## src/rtl/prog_patt_det_if.sv

```systemverilog
// Bit-stream and configuration bundle for the programmable pattern detector.
// master = bit source / config host, slave = detector.
interface prog_patt_det_if #(
   parameter int MAX_BITS = 8,
   parameter int CNT_W    = 8,
   parameter int LEN_W    = $clog2(MAX_BITS + 1)
);
   logic                valid;
   logic                data;
   logic                cfg_load;
   logic [MAX_BITS-1:0] cfg_pattern;
   logic [LEN_W-1:0]    cfg_len;
   logic                cfg_overlap;
   logic                detect;
   logic [CNT_W-1:0]    match_cnt;
   logic [1:0]          state;
   logic                cfg_err;

   modport master (
      output valid, data, cfg_load, cfg_pattern, cfg_len, cfg_overlap,
      input  detect, match_cnt, state, cfg_err
   );

   modport slave (
      input  valid, data, cfg_load, cfg_pattern, cfg_len, cfg_overlap,
      output detect, match_cnt, state, cfg_err
   );
endinterface

```

## src/rtl/prog_patt_det.sv

```systemverilog
// Programmable serial pattern detector: run-time pattern/length/overlap,
// registered one-cycle detect pulse, saturating match counter, config-error pulse.
module prog_patt_det #(
   parameter int MAX_BITS = 8,
   parameter int CNT_W    = 8,
   parameter int LEN_W    = $clog2(MAX_BITS + 1)
) (
   input  logic             clk,
   input  logic             rstn,
   prog_patt_det_if.slave   bus
);

   typedef enum logic [1:0] {
      IDLE = 2'd0,
      FILL = 2'd1,
      HUNT = 2'd2
   } state_t;

   state_t              st_q, st_n;
   logic [MAX_BITS-1:0] sr_q, sr_n;
   logic [MAX_BITS-1:0] pat_q, pat_n;
   logic [LEN_W-1:0]    len_q, len_n;
   logic                ovl_q, ovl_n;
   logic [LEN_W-1:0]    fill_q, fill_n;
   logic [CNT_W-1:0]    cnt_q, cnt_n;
   logic                det_q, det_n;
   logic                err_q, err_n;

   logic [MAX_BITS-1:0] sr_shift;
   logic [MAX_BITS-1:0] mask;
   logic [LEN_W-1:0]    fill_inc;
   logic                cfg_legal;
   logic                hit;

   // Datapath helpers: shifted history, length mask and match decision.
   always_comb begin
      mask      = '0;
      sr_shift  = {sr_q[MAX_BITS-2:0], bus.data};
      cfg_legal = (bus.cfg_len != '0) && (bus.cfg_len <= LEN_W'(MAX_BITS));
      fill_inc  = (fill_q < len_q) ? fill_q + LEN_W'(1) : fill_q;
      for (int unsigned i = 0; i < MAX_BITS; i++)
         mask[i] = (i < 32'(len_q));
      hit = (((sr_shift ^ pat_q) & mask) == '0) && (fill_inc >= len_q);
   end

   // Next-state logic; a config load takes priority over the data bit on the same edge.
   always_comb begin
      st_n   = st_q;
      sr_n   = sr_q;
      pat_n  = pat_q;
      len_n  = len_q;
      ovl_n  = ovl_q;
      fill_n = fill_q;
      cnt_n  = cnt_q;
      det_n  = 1'b0;
      err_n  = 1'b0;
      if (bus.cfg_load) begin
         if (cfg_legal) begin
            pat_n  = bus.cfg_pattern;
            len_n  = bus.cfg_len;
            ovl_n  = bus.cfg_overlap;
            sr_n   = '0;
            fill_n = '0;
            cnt_n  = '0;
            st_n   = FILL;
         end else begin
            err_n = 1'b1;
         end
      end else if (bus.valid && (st_q != IDLE)) begin
         sr_n   = sr_shift;
         fill_n = fill_inc;
         if (hit) begin
            det_n = 1'b1;
            if (cnt_q != '1)
               cnt_n = cnt_q + CNT_W'(1);
            // Non-overlapping: restart collection so the next match needs len fresh bits.
            if (ovl_q) begin
               st_n = HUNT;
            end else begin
               st_n   = FILL;
               fill_n = '0;
               sr_n   = '0;
            end
         end else if (fill_inc >= len_q) begin
            st_n = HUNT;
         end
      end
   end

   // State and output registers.
   always_ff @(posedge clk or negedge rstn) begin
      if (!rstn) begin
         st_q   <= IDLE;
         sr_q   <= '0;
         pat_q  <= '0;
         len_q  <= '0;
         ovl_q  <= 1'b0;
         fill_q <= '0;
         cnt_q  <= '0;
         det_q  <= 1'b0;
         err_q  <= 1'b0;
      end else begin
         st_q   <= st_n;
         sr_q   <= sr_n;
         pat_q  <= pat_n;
         len_q  <= len_n;
         ovl_q  <= ovl_n;
         fill_q <= fill_n;
         cnt_q  <= cnt_n;
         det_q  <= det_n;
         err_q  <= err_n;
      end
   end

   assign bus.detect    = det_q;
   assign bus.match_cnt = cnt_q;
   assign bus.state     = st_q;
   assign bus.cfg_err   = err_q;

endmodule

```

## src/flat_wrapper.sv

```systemverilog
// flat-port wrapper written by rule: the top's interface ports become plain ports
module prog_patt_det_flat 
#(
   parameter int MAX_BITS = 8,
   parameter int CNT_W    = 8,
   parameter int LEN_W    = $clog2(MAX_BITS + 1)
)
  (clk, rstn, bus_valid, bus_data, bus_cfg_load, bus_cfg_pattern, bus_cfg_len, bus_cfg_overlap, bus_detect, bus_match_cnt, bus_state, bus_cfg_err);
  prog_patt_det_if #(.MAX_BITS(MAX_BITS), .CNT_W(CNT_W), .LEN_W(LEN_W)) bus_i ();
  input  logic clk;
  input  logic rstn;
  input wire logic [$bits(bus_i.valid)-1:0] bus_valid;
  input wire logic [$bits(bus_i.data)-1:0] bus_data;
  input wire logic [$bits(bus_i.cfg_load)-1:0] bus_cfg_load;
  input wire logic [$bits(bus_i.cfg_pattern)-1:0] bus_cfg_pattern;
  input wire logic [$bits(bus_i.cfg_len)-1:0] bus_cfg_len;
  input wire logic [$bits(bus_i.cfg_overlap)-1:0] bus_cfg_overlap;
  output wire logic [$bits(bus_i.detect)-1:0] bus_detect;
  output wire logic [$bits(bus_i.match_cnt)-1:0] bus_match_cnt;
  output wire logic [$bits(bus_i.state)-1:0] bus_state;
  output wire logic [$bits(bus_i.cfg_err)-1:0] bus_cfg_err;
  assign bus_i.valid = bus_valid;
  assign bus_i.data = bus_data;
  assign bus_i.cfg_load = bus_cfg_load;
  assign bus_i.cfg_pattern = bus_cfg_pattern;
  assign bus_i.cfg_len = bus_cfg_len;
  assign bus_i.cfg_overlap = bus_cfg_overlap;
  assign bus_detect = bus_i.detect;
  assign bus_match_cnt = bus_i.match_cnt;
  assign bus_state = bus_i.state;
  assign bus_cfg_err = bus_i.cfg_err;
  prog_patt_det #(.MAX_BITS(MAX_BITS), .CNT_W(CNT_W), .LEN_W(LEN_W)) u_core (.clk(clk), .rstn(rstn), .bus(bus_i));
endmodule
```

## config.mk

```make
export PLATFORM = ihp-sg13g2
export DESIGN_NAME = prog_patt_det_flat
export DESIGN_NICKNAME = d
export VERILOG_FILES = /design/src/rtl/prog_patt_det_if.sv /design/src/rtl/prog_patt_det.sv /design/src/flat_wrapper.sv
export SDC_FILE = /design/constraint.sdc
export NUM_CORES = 1
export LEC_CHECK = 0
export BUFFER_PORTS_ARGS = -buffer_cell sg13g2_buf_4
export CORE_MARGIN = 20
export CORE_UTILIZATION = 52
export CTS_CLUSTER_DIAMETER = 60
export DETAILED_ROUTE_END_ITERATION = 12
export PLACE_DENSITY = 0.83
export SLEW_MARGIN = 25
export SYNTH_ARGS = -nofsm -noshare
export SYNTH_HDL_FRONTEND = slang
export SYNTH_SLANG_ARGS = --single-unit
```

## constraint.sdc

```tcl
create_clock -name clk -period 1.34 [get_ports clk]
set_input_delay 0.067 -clock clk [delete_from_list [all_inputs] [get_ports clk]]
set_output_delay 0.067 -clock clk [all_outputs]
set_load 0.01 [all_outputs]
```

==> results.py, run 1 <==
metrics = {
    "synth": {
        "yosys_warnings": 1,
        "syn_nets": 239,
        "synth_area_sq_um": 3739,
        "syn-instance-count": 221,
        "synth_area_leaders": "dfrbpq_1, mux2_1, a21o_1, nand2_1, o21ai_1",
        "ys_seq_area_frac": 0.4716,
        "synth_top_area_frac": 0.4716,
        "yosysUniqueCellTypes": 31,
        "synth_area_per_cell_sq_um": 16.92,
        "synth_seq_cells": 36,
        "yosysTopAreaCell": "dfrbpq_1",
    },
    "timing": {
        "setup_ws_ns": -0.03531,
        "finClkSkew_ns": 0.008258,
        "fin_setup_tns_ns": -0.1472,
        "worstMarginPinSlew_ns": 0.2836,
        "fmax_mhz": 727.1,
        "maxSlewViolCount": 0,
        "post-route-period-util": 1.026,
        "hold_viol_final": 0,
        "fanout_violations": 0,
        "setup_viol": 13,
        "finalCriticalPeriod_ns": 1.375,
        "rsz0062_at_grt": "yes",
        "maxSlewHeadroom": 0.8869,
    },
    "worst_hold_path": {
        "whs_path_depth": 2,
        "whs_endpoint": "u_core.pat_q[3]$_DFFE_PN0P_",
        "hp-class": "primary input to flop",
        "worstHoldStart": "bus_cfg_pattern[3]",
    },
    "floorplanning": {
        "rows": 21,
        "die_area_sq_um": 15580,
        "die_h_um": 124.8,
        "core_area_sq_um": 6706,
        "ios": 30,
        "die_w_um": 124.8,
        "initial_core_util": 0.5576,
        "tapCellCount": 0,
    },
    "drt": {
        "viasPerCell": 6.019,
        "wl_metal4_um": 276,
        "drc_errors": 0,
        "dr_wl_metal3_um": 2965,
        "wl_metal2_um": 3933,
        "drt_wl_total_um": 7214,
        "vias": 1872,
        "wl_per_cell_um": 23.20,
        "first_pass_iters": 4,
        "antenna_left": 0,
        "drt_iter0_drc": 128,
    },
    "setup_path": {
        "reg2regPathDepth": 8,
        "cpPeakStageDelay_ns": 0.23,
        "crit_path_cell_trace": "buf_8 > a221oi_1 > a21o_2 > nand4_1 > nor4_1 > buf_2 > and2_1 > mux2_1",
        "reg2reg_slack_ns": -0.04,
        "start_kind": "flop",
        "slowest_stage": "dfrbpq_2",
        "critPathKind": "flop to flop",
        "critical_path.max_fanout": 7,
        "r2r-end": "u_core.bus.match_cnt[4]$_DFFE_PN0P_",
        "critical_path.endpoint_type": "flop",
        "crit_path_start": "u_core.len_q[3]$_DFFE_PN0P_",
        "worstPathArrival_ns": 1.48,
        "crit_required_ns": 1.45,
        "reg2reg_from": "u_core.len_q[3]$_DFFE_PN0P_",
    },
    "cts": {
        "clockRootBuffer": "buf_4",
        "cts_num_sinks": 36,
        "numCtsBuffers": 9,
        "cts_tree": "built",
        "clk_pin_slew_ns": 0.04,
        "clockBufferDepth": 2,
        "htree_levels": 3,
        "insertion_delay_ns": 0.23,
        "postCtsHoldBufs": 0,
    },
    "placement": {
        "place_inst": 290,
        "dp_hpwl_um": 5492,
        "io_buffers": 29,
        "gp_congestion": 0.4878,
    },
    "layout": {
        "drive_gt1_frac": 0.2219,
        "diodes": 0,
        "fin_nets": 327,
        "layout_commonest_cell": "buf_1",
        "final_cells": 311,
        "syn2layout_area_growth_pct": 25.91,
        "final_cell_mix": "buf_1, buf_4, dfrbpq_1",
    },
    "global_route": {
        "grt_overflow": 0,
        "grt_max_degree": 9,
        "antenna_found_initial": 0,
        "grt_pass1_vias": 1882,
        "grt_pass1_wl_um": 11720,
        "grt_usage": 0.06752,
    },
    "flow_run": {
        "maxCapViolations": 0,
    },
    "outcome": {
        "status": "complete, but fails checks",
        "violations": "setup timing",
    },
    "pwr": {
        "power_mw": 3.307,
        "ir_drop_v": 0.008386,
        "powerDensity_nw_per_um2": 702.3,
        "p_leak_nw": 155.5,
    },
}
metal layers:
layer	up-vias	track usage	share of wire
Metal1	993	-	-
Metal2	818	0.1719	0.55
Metal3	58	0.1059	0.41
Metal4	3	0.0006020	0.038
Metal5	-	0	0.0053
critical path, delay by kind of cell, from the launching register on:
kind	cells	cell delay [ns]
AO/OA/AOI/OAI	2	0.33
buffers and inverters	2	0.22
flip-flops	1	0.23
multiplexers	1	0.09
AND/OR/NAND/NOR	3	0.41
sequential cells by signal, indices dropped and copies added, names as in the netlist:
signal	cells
u_core.bus.cfg_err	1
u_core.bus.detect	1
u_core.bus.match_cnt	8
u_core.bus.state	2
u_core.fill_q	4
u_core.len_q	4
u_core.ovl_q	1
u_core.pat_q	8
u_core.sr_q	7
report_power, final:
group | switching, mW | internal (mW) | total (mW)
clock | 0.245 | 0.255 | 0.500
combinational | 0.511 | 0.498 | 1.01
sequential | 0.0966 | 1.70 | 1.80
through the flow:
step           setup WS (ns)  hold slack [ns]  instance area [sq um]    util
2_1_floorplan        0.05592           0.1640                   3739       -
3_3_place_gp        -0.06673           0.2616                   4431  0.6607
3_5_place_dp        -0.08116           0.2646                   4431  0.6607
4_1_cts             -0.02659          0.02093                   4658  0.6945
5_1_grt              -0.1075         0.009049                   4708  0.7021
6_report            -0.03531          0.03197                   4708  0.7021
area by class of cell:
cell class                 count  area, sq um
clock buffer                   9        130.6
clock inverter                 4        21.77
fill                         318         1998
inverter                      14        76.20
multi-input combinational    166         1865
sequential                    36         1778
timing repair buffer          82        836.4
cells by family after synthesis:
family,synth area share
AOI/OAI and AO/OA,0.1523
xor gates and xnor gates,0.04270
and+or+nand+nor,0.2096
buffers and inverters,0.03639
DFF,0.4716
muxes,0.08734
synthesized netlist by cell type:
library cell	instances
or3_1	2
dfrbpq_1	36
nor3_1	5
a22oi_1	3
or2_1	3
and4_1	1
buf_4	1
buf_8	1
nand4_1	6
nor2b_1	7
and2_1	10
nand2_1	20
nor4_1	3
nand2_2	2
buf_1	3
o21ai_1	16
a21oi_2	2
a221oi_1	4
inv_1	14
xnor2_1	7
a21o_1	15
a21oi_1	11
nand3_1	8
and3_1	2
nor2_1	9
xor2_1	4
nand2b_1	3
mux2_1	18
and3_2	1
a21o_2	1
nor3_2	3
worst max-delay path by stage:
stage | cells past startpoint | slack, ns | endpoint
finish | 8 | -0.04 | u_core.bus.match_cnt[4]$_DFFE_PN0P_
global route | 9 | -0.11 | u_core.bus.match_cnt[2]$_DFFE_PN0P_
CTS | 8 | -0.03 | u_core.bus.match_cnt[4]$_DFFE_PN0P_
detailed placement | 7 | -0.08 | u_core.bus.match_cnt[2]$_DFFE_PN0P_
global placement | 7 | -0.07 | u_core.fill_q[3]$_DFFE_PN0P_
floorplan | 8 | 0.06 | u_core.bus.match_cnt[2]$_DFFE_PN0P_
timing repair:
item	in CTS	in global routing
pin swaps	11	28
resized for setup	8	11
setup endpoints to repair	21	22
setup buffers	5	3
Note: power is estimated with default switching activity, not from simulation.
==> run 2: changes to the inputs <==
ABC_AREA = 1   (was not set)
PLACE_DENSITY = 0.84   (was 0.83)
==> run 2 against run 1 <==
Compared with the run above: the flow still finishes with violations (setup timing); sequential cell count stayed put; largest power group unchanged; clock power increased by 8.2%; total power shrank 4.7%; non-clock buffer count is 7 higher; critical path type unchanged; area after synthesis down 3.9%; die area is 2.7% lower; clock skew fell by 0.00065 ns; combinational power is 20% lower; first-iteration DRC count is 45% lower; highest routed layer unchanged; hold slack got worse by 0.0053 ns; global-route usage fell by 0.10 points; critical path depth increased by 5.
==> results.py, run 2 <==
metrics = {
    "placement": {
        "dp_hpwl_um": 5446,
        "place_inst": 312,
        "gp_congestion": 0.5183,
        "place_area_sq_um": 4382,
        "io_buffers": 29,
    },
    "synth": {
        "synth_seq_cells": 36,
        "yosysTopAreaCell": "dfrbpq_1",
        "syn_nets": 256,
        "synth_area_leaders": "dfrbpq_1, nand2_1, o21ai_1, mux2_1, nor2_1",
        "ys_seq_area_frac": 0.4909,
        "synth.most_common_cell": "nand2_1",
        "yosys_warnings": 1,
        "synth_commonest_cells": "nand2_1, dfrbpq_1, nor2_1",
        "yosysUniqueCellTypes": 25,
        "synth_top_area_frac": 0.4909,
        "ys.flop_type": "dfrbpq_1",
        "synth_area_sq_um": 3593,
        "synth_area_per_cell_sq_um": 15.09,
        "syn-instance-count": 238,
    },
    "layout": {
        "final_cell_mix": "nand2_1, buf_1, buf_4",
        "design_area_sq_um": 4661,
        "multiInputGateArea_sq_um": 1682,
        "syn2layout_area_growth_pct": 29.75,
        "seqCellArea_sq_um": 1776,
        "drive_gt1_frac": 0.2381,
        "layout_commonest_cell": "nand2_1",
        "fin_nets": 349,
        "final_cells": 336,
        "nFillCells": 324,
        "diodes": 0,
        "final_util": 0.7112,
    },
    "cts": {
        "numCtsBuffers": 9,
        "clk_pin_slew_ns": 0.04,
        "insertion_delay_ns": 0.23,
        "cts_num_sinks": 36,
        "clockRootBuffer": "buf_4",
        "cts_tree": "built",
        "htree_levels": 3,
        "clockBufferDepth": 2,
    },
    "timing": {
        "fanout_violations": 0,
        "rsz0062_at_grt": "yes",
        "post-route-period-util": 1.176,
        "finalCriticalPeriod_ns": 1.576,
        "finClkSkew_ns": 0.007611,
        "setup_viol": 22,
        "maxSlewViolCount": 0,
        "fmax_mhz": 634.5,
        "worstMarginPinSlew_ns": 0.2454,
        "maxSlewHeadroom": 0.9021,
        "setup_ws_ns": -0.2362,
        "hold_viol_final": 0,
    },
    "global_route": {
        "grt_usage": 0.06648,
        "antenna_found_initial": 0,
        "grt_overflow": 0,
        "grt_max_degree": 9,
        "grt_pass1_wl_um": 11460,
        "grt_pass1_vias": 1883,
    },
    "pwr": {
        "powerDensity_nw_per_um2": 676.4,
        "ir_drop_v": 0.005349,
        "p_leak_nw": 146.3,
    },
    "setup_path": {
        "critPathKind": "flop to flop",
        "crit_required_ns": 1.44,
        "critical_path.max_fanout": 8,
        "worstPathArrival_ns": 1.68,
        "start_kind": "flop",
        "critical_path.endpoint_type": "flop",
    },
    "drt": {
        "antenna_left": 0,
        "vias": 1862,
        "viasPerCell": 5.542,
        "drt_wl_total_um": 7052,
        "wl_per_cell_um": 20.99,
        "drc_errors": 0,
        "first_pass_iters": 4,
        "drt_iter0_drc": 71,
    },
    "floorplanning": {
        "rows": 21,
        "core_area_sq_um": 6554,
        "die_h_um": 123.1,
        "tapCellCount": 0,
        "die_area_sq_um": 15160,
        "initial_core_util": 0.5482,
        "die_w_um": 123.1,
        "ios": 30,
    },
    "outcome": {
        "status": "complete, but fails checks",
        "violations": "setup timing",
    },
    "flow_run": {
        "maxCapViolations": 0,
    },
    "worst_hold_path": {
        "hp-class": "primary input to flop",
    },
}
-- run 2: cell types whose count changed in the layout (fill, tap and decap cells not counted), moves of 5 or more --
cell,previous run,this run
o21ai_1,16,21
inv_2,0,7
and2_1,10,0
nand2_2,2,11
a21o_1,14,3
inv_1,18,13
nand2_1,20,58
buf_1,44,55
mux2_1,18,9
nor2_1,9,21
nand3_1,8,16
-- run 2: critical path, stage by stage, from the launching register on --
cell and delay [ns]:
dfrbpq_2 0.24, xor2_1 0.12, nor2_1 0.05, nand2_2 0.04, nand3_1 0.14, xnor2_1 0.15, nand2_1 0.09, a21oi_2 0.07
nand2_2 0.05, nand2_2 0.05, nand2_2 0.05, o21ai_1 0.16, buf_4 0.17, o21ai_1 0.07
-- run 2: metrics by stage --
step / hold slack [ns] / power, mW / setup WS, ns / TNS, ns
finish: 0.02669 / 3.153 / -0.2362 / -4.268
detailed placement: 0.2561 / 2.574 / -0.2624 / -4.552
floorplan: 0.1640 / 2.228 / -0.1443 / -1.853
CTS: 0.01744 / 3.144 / -0.2342 / -4.237
global route: 0.003302 / 3.307 / -0.3407 / -6.587
global placement: 0.2544 / 2.550 / -0.1787 / -3.306
-- run 2: power breakdown --
part           switching (mW)  internal, mW  total, mW
clock                   0.261         0.280      0.541
sequential              0.101          1.70       1.80
combinational           0.413         0.395      0.808
-- run 2: cell type report --
| class | count | area share |
|---|---|---|
| sequential | 36 | 0.3811 |
| multi-input combinational | 178 | 0.3608 |
| timing repair buffer | 89 | 0.1954 |
| clock buffer | 12 | 0.03270 |
| inverter | 17 | 0.02530 |
| clock inverter | 4 | 0.004671 |
-- run 2: cells by family (layout without fill, tap and decap cells) --
logic type / count (synthesis) / in the layout / share of synthesized area
AO/OA/AOI/OAI: 35 / 35 / 0.09494
XOR/XNOR: 10 / 10 / 0.04040
buffers and inverters: 24 / 122 / 0.04748
flip-flops: 36 / 36 / 0.4909
multiplexers: 9 / 9 / 0.04546
AND/OR/NAND/NOR: 124 / 124 / 0.2808
-- run 2: path summary, 6_finish.rpt --
path	start	to	slack (ns)	depth (start not counted)
max	u_core.fill_q[3]$_DFFE_PN0P_	u_core.sr_q[3]$_DFFE_PN0P_	-0.24	13
min	bus_cfg_len[0]	u_core.len_q[0]$_DFFE_PN0P_	0.03	3
max reg2reg	u_core.fill_q[3]$_DFFE_PN0P_	u_core.sr_q[3]$_DFFE_PN0P_	-0.24	13
min reg2reg	u_core.sr_q[2]$_DFFE_PN0P_	u_core.sr_q[2]$_DFFE_PN0P_	0.32	2
max in group asynchronous	rstn	u_core.len_q[1]$_DFFE_PN0P_	0.98	2
min in group asynchronous	rstn	u_core.sr_q[0]$_DFFE_PN0P_	0.05	1
-- run 2: timing repair --
action / CTS / global route
setup endpoints to repair: 21 / 22
hold buffers: 0 / 0
setup buffers: 4 / 4
pin swaps: 8 / 4
resized for setup: 6 / 5
-- run 2: layer usage --
layer / up-vias / GRT usage / wire length (um)
Metal1: 1000 / - / -
Metal5: - / 0 / 34
Metal4: 3 / 0 / 133
Metal3: 22 / 0.09945 / 2971
Metal2: 837 / 0.1762 / 3912
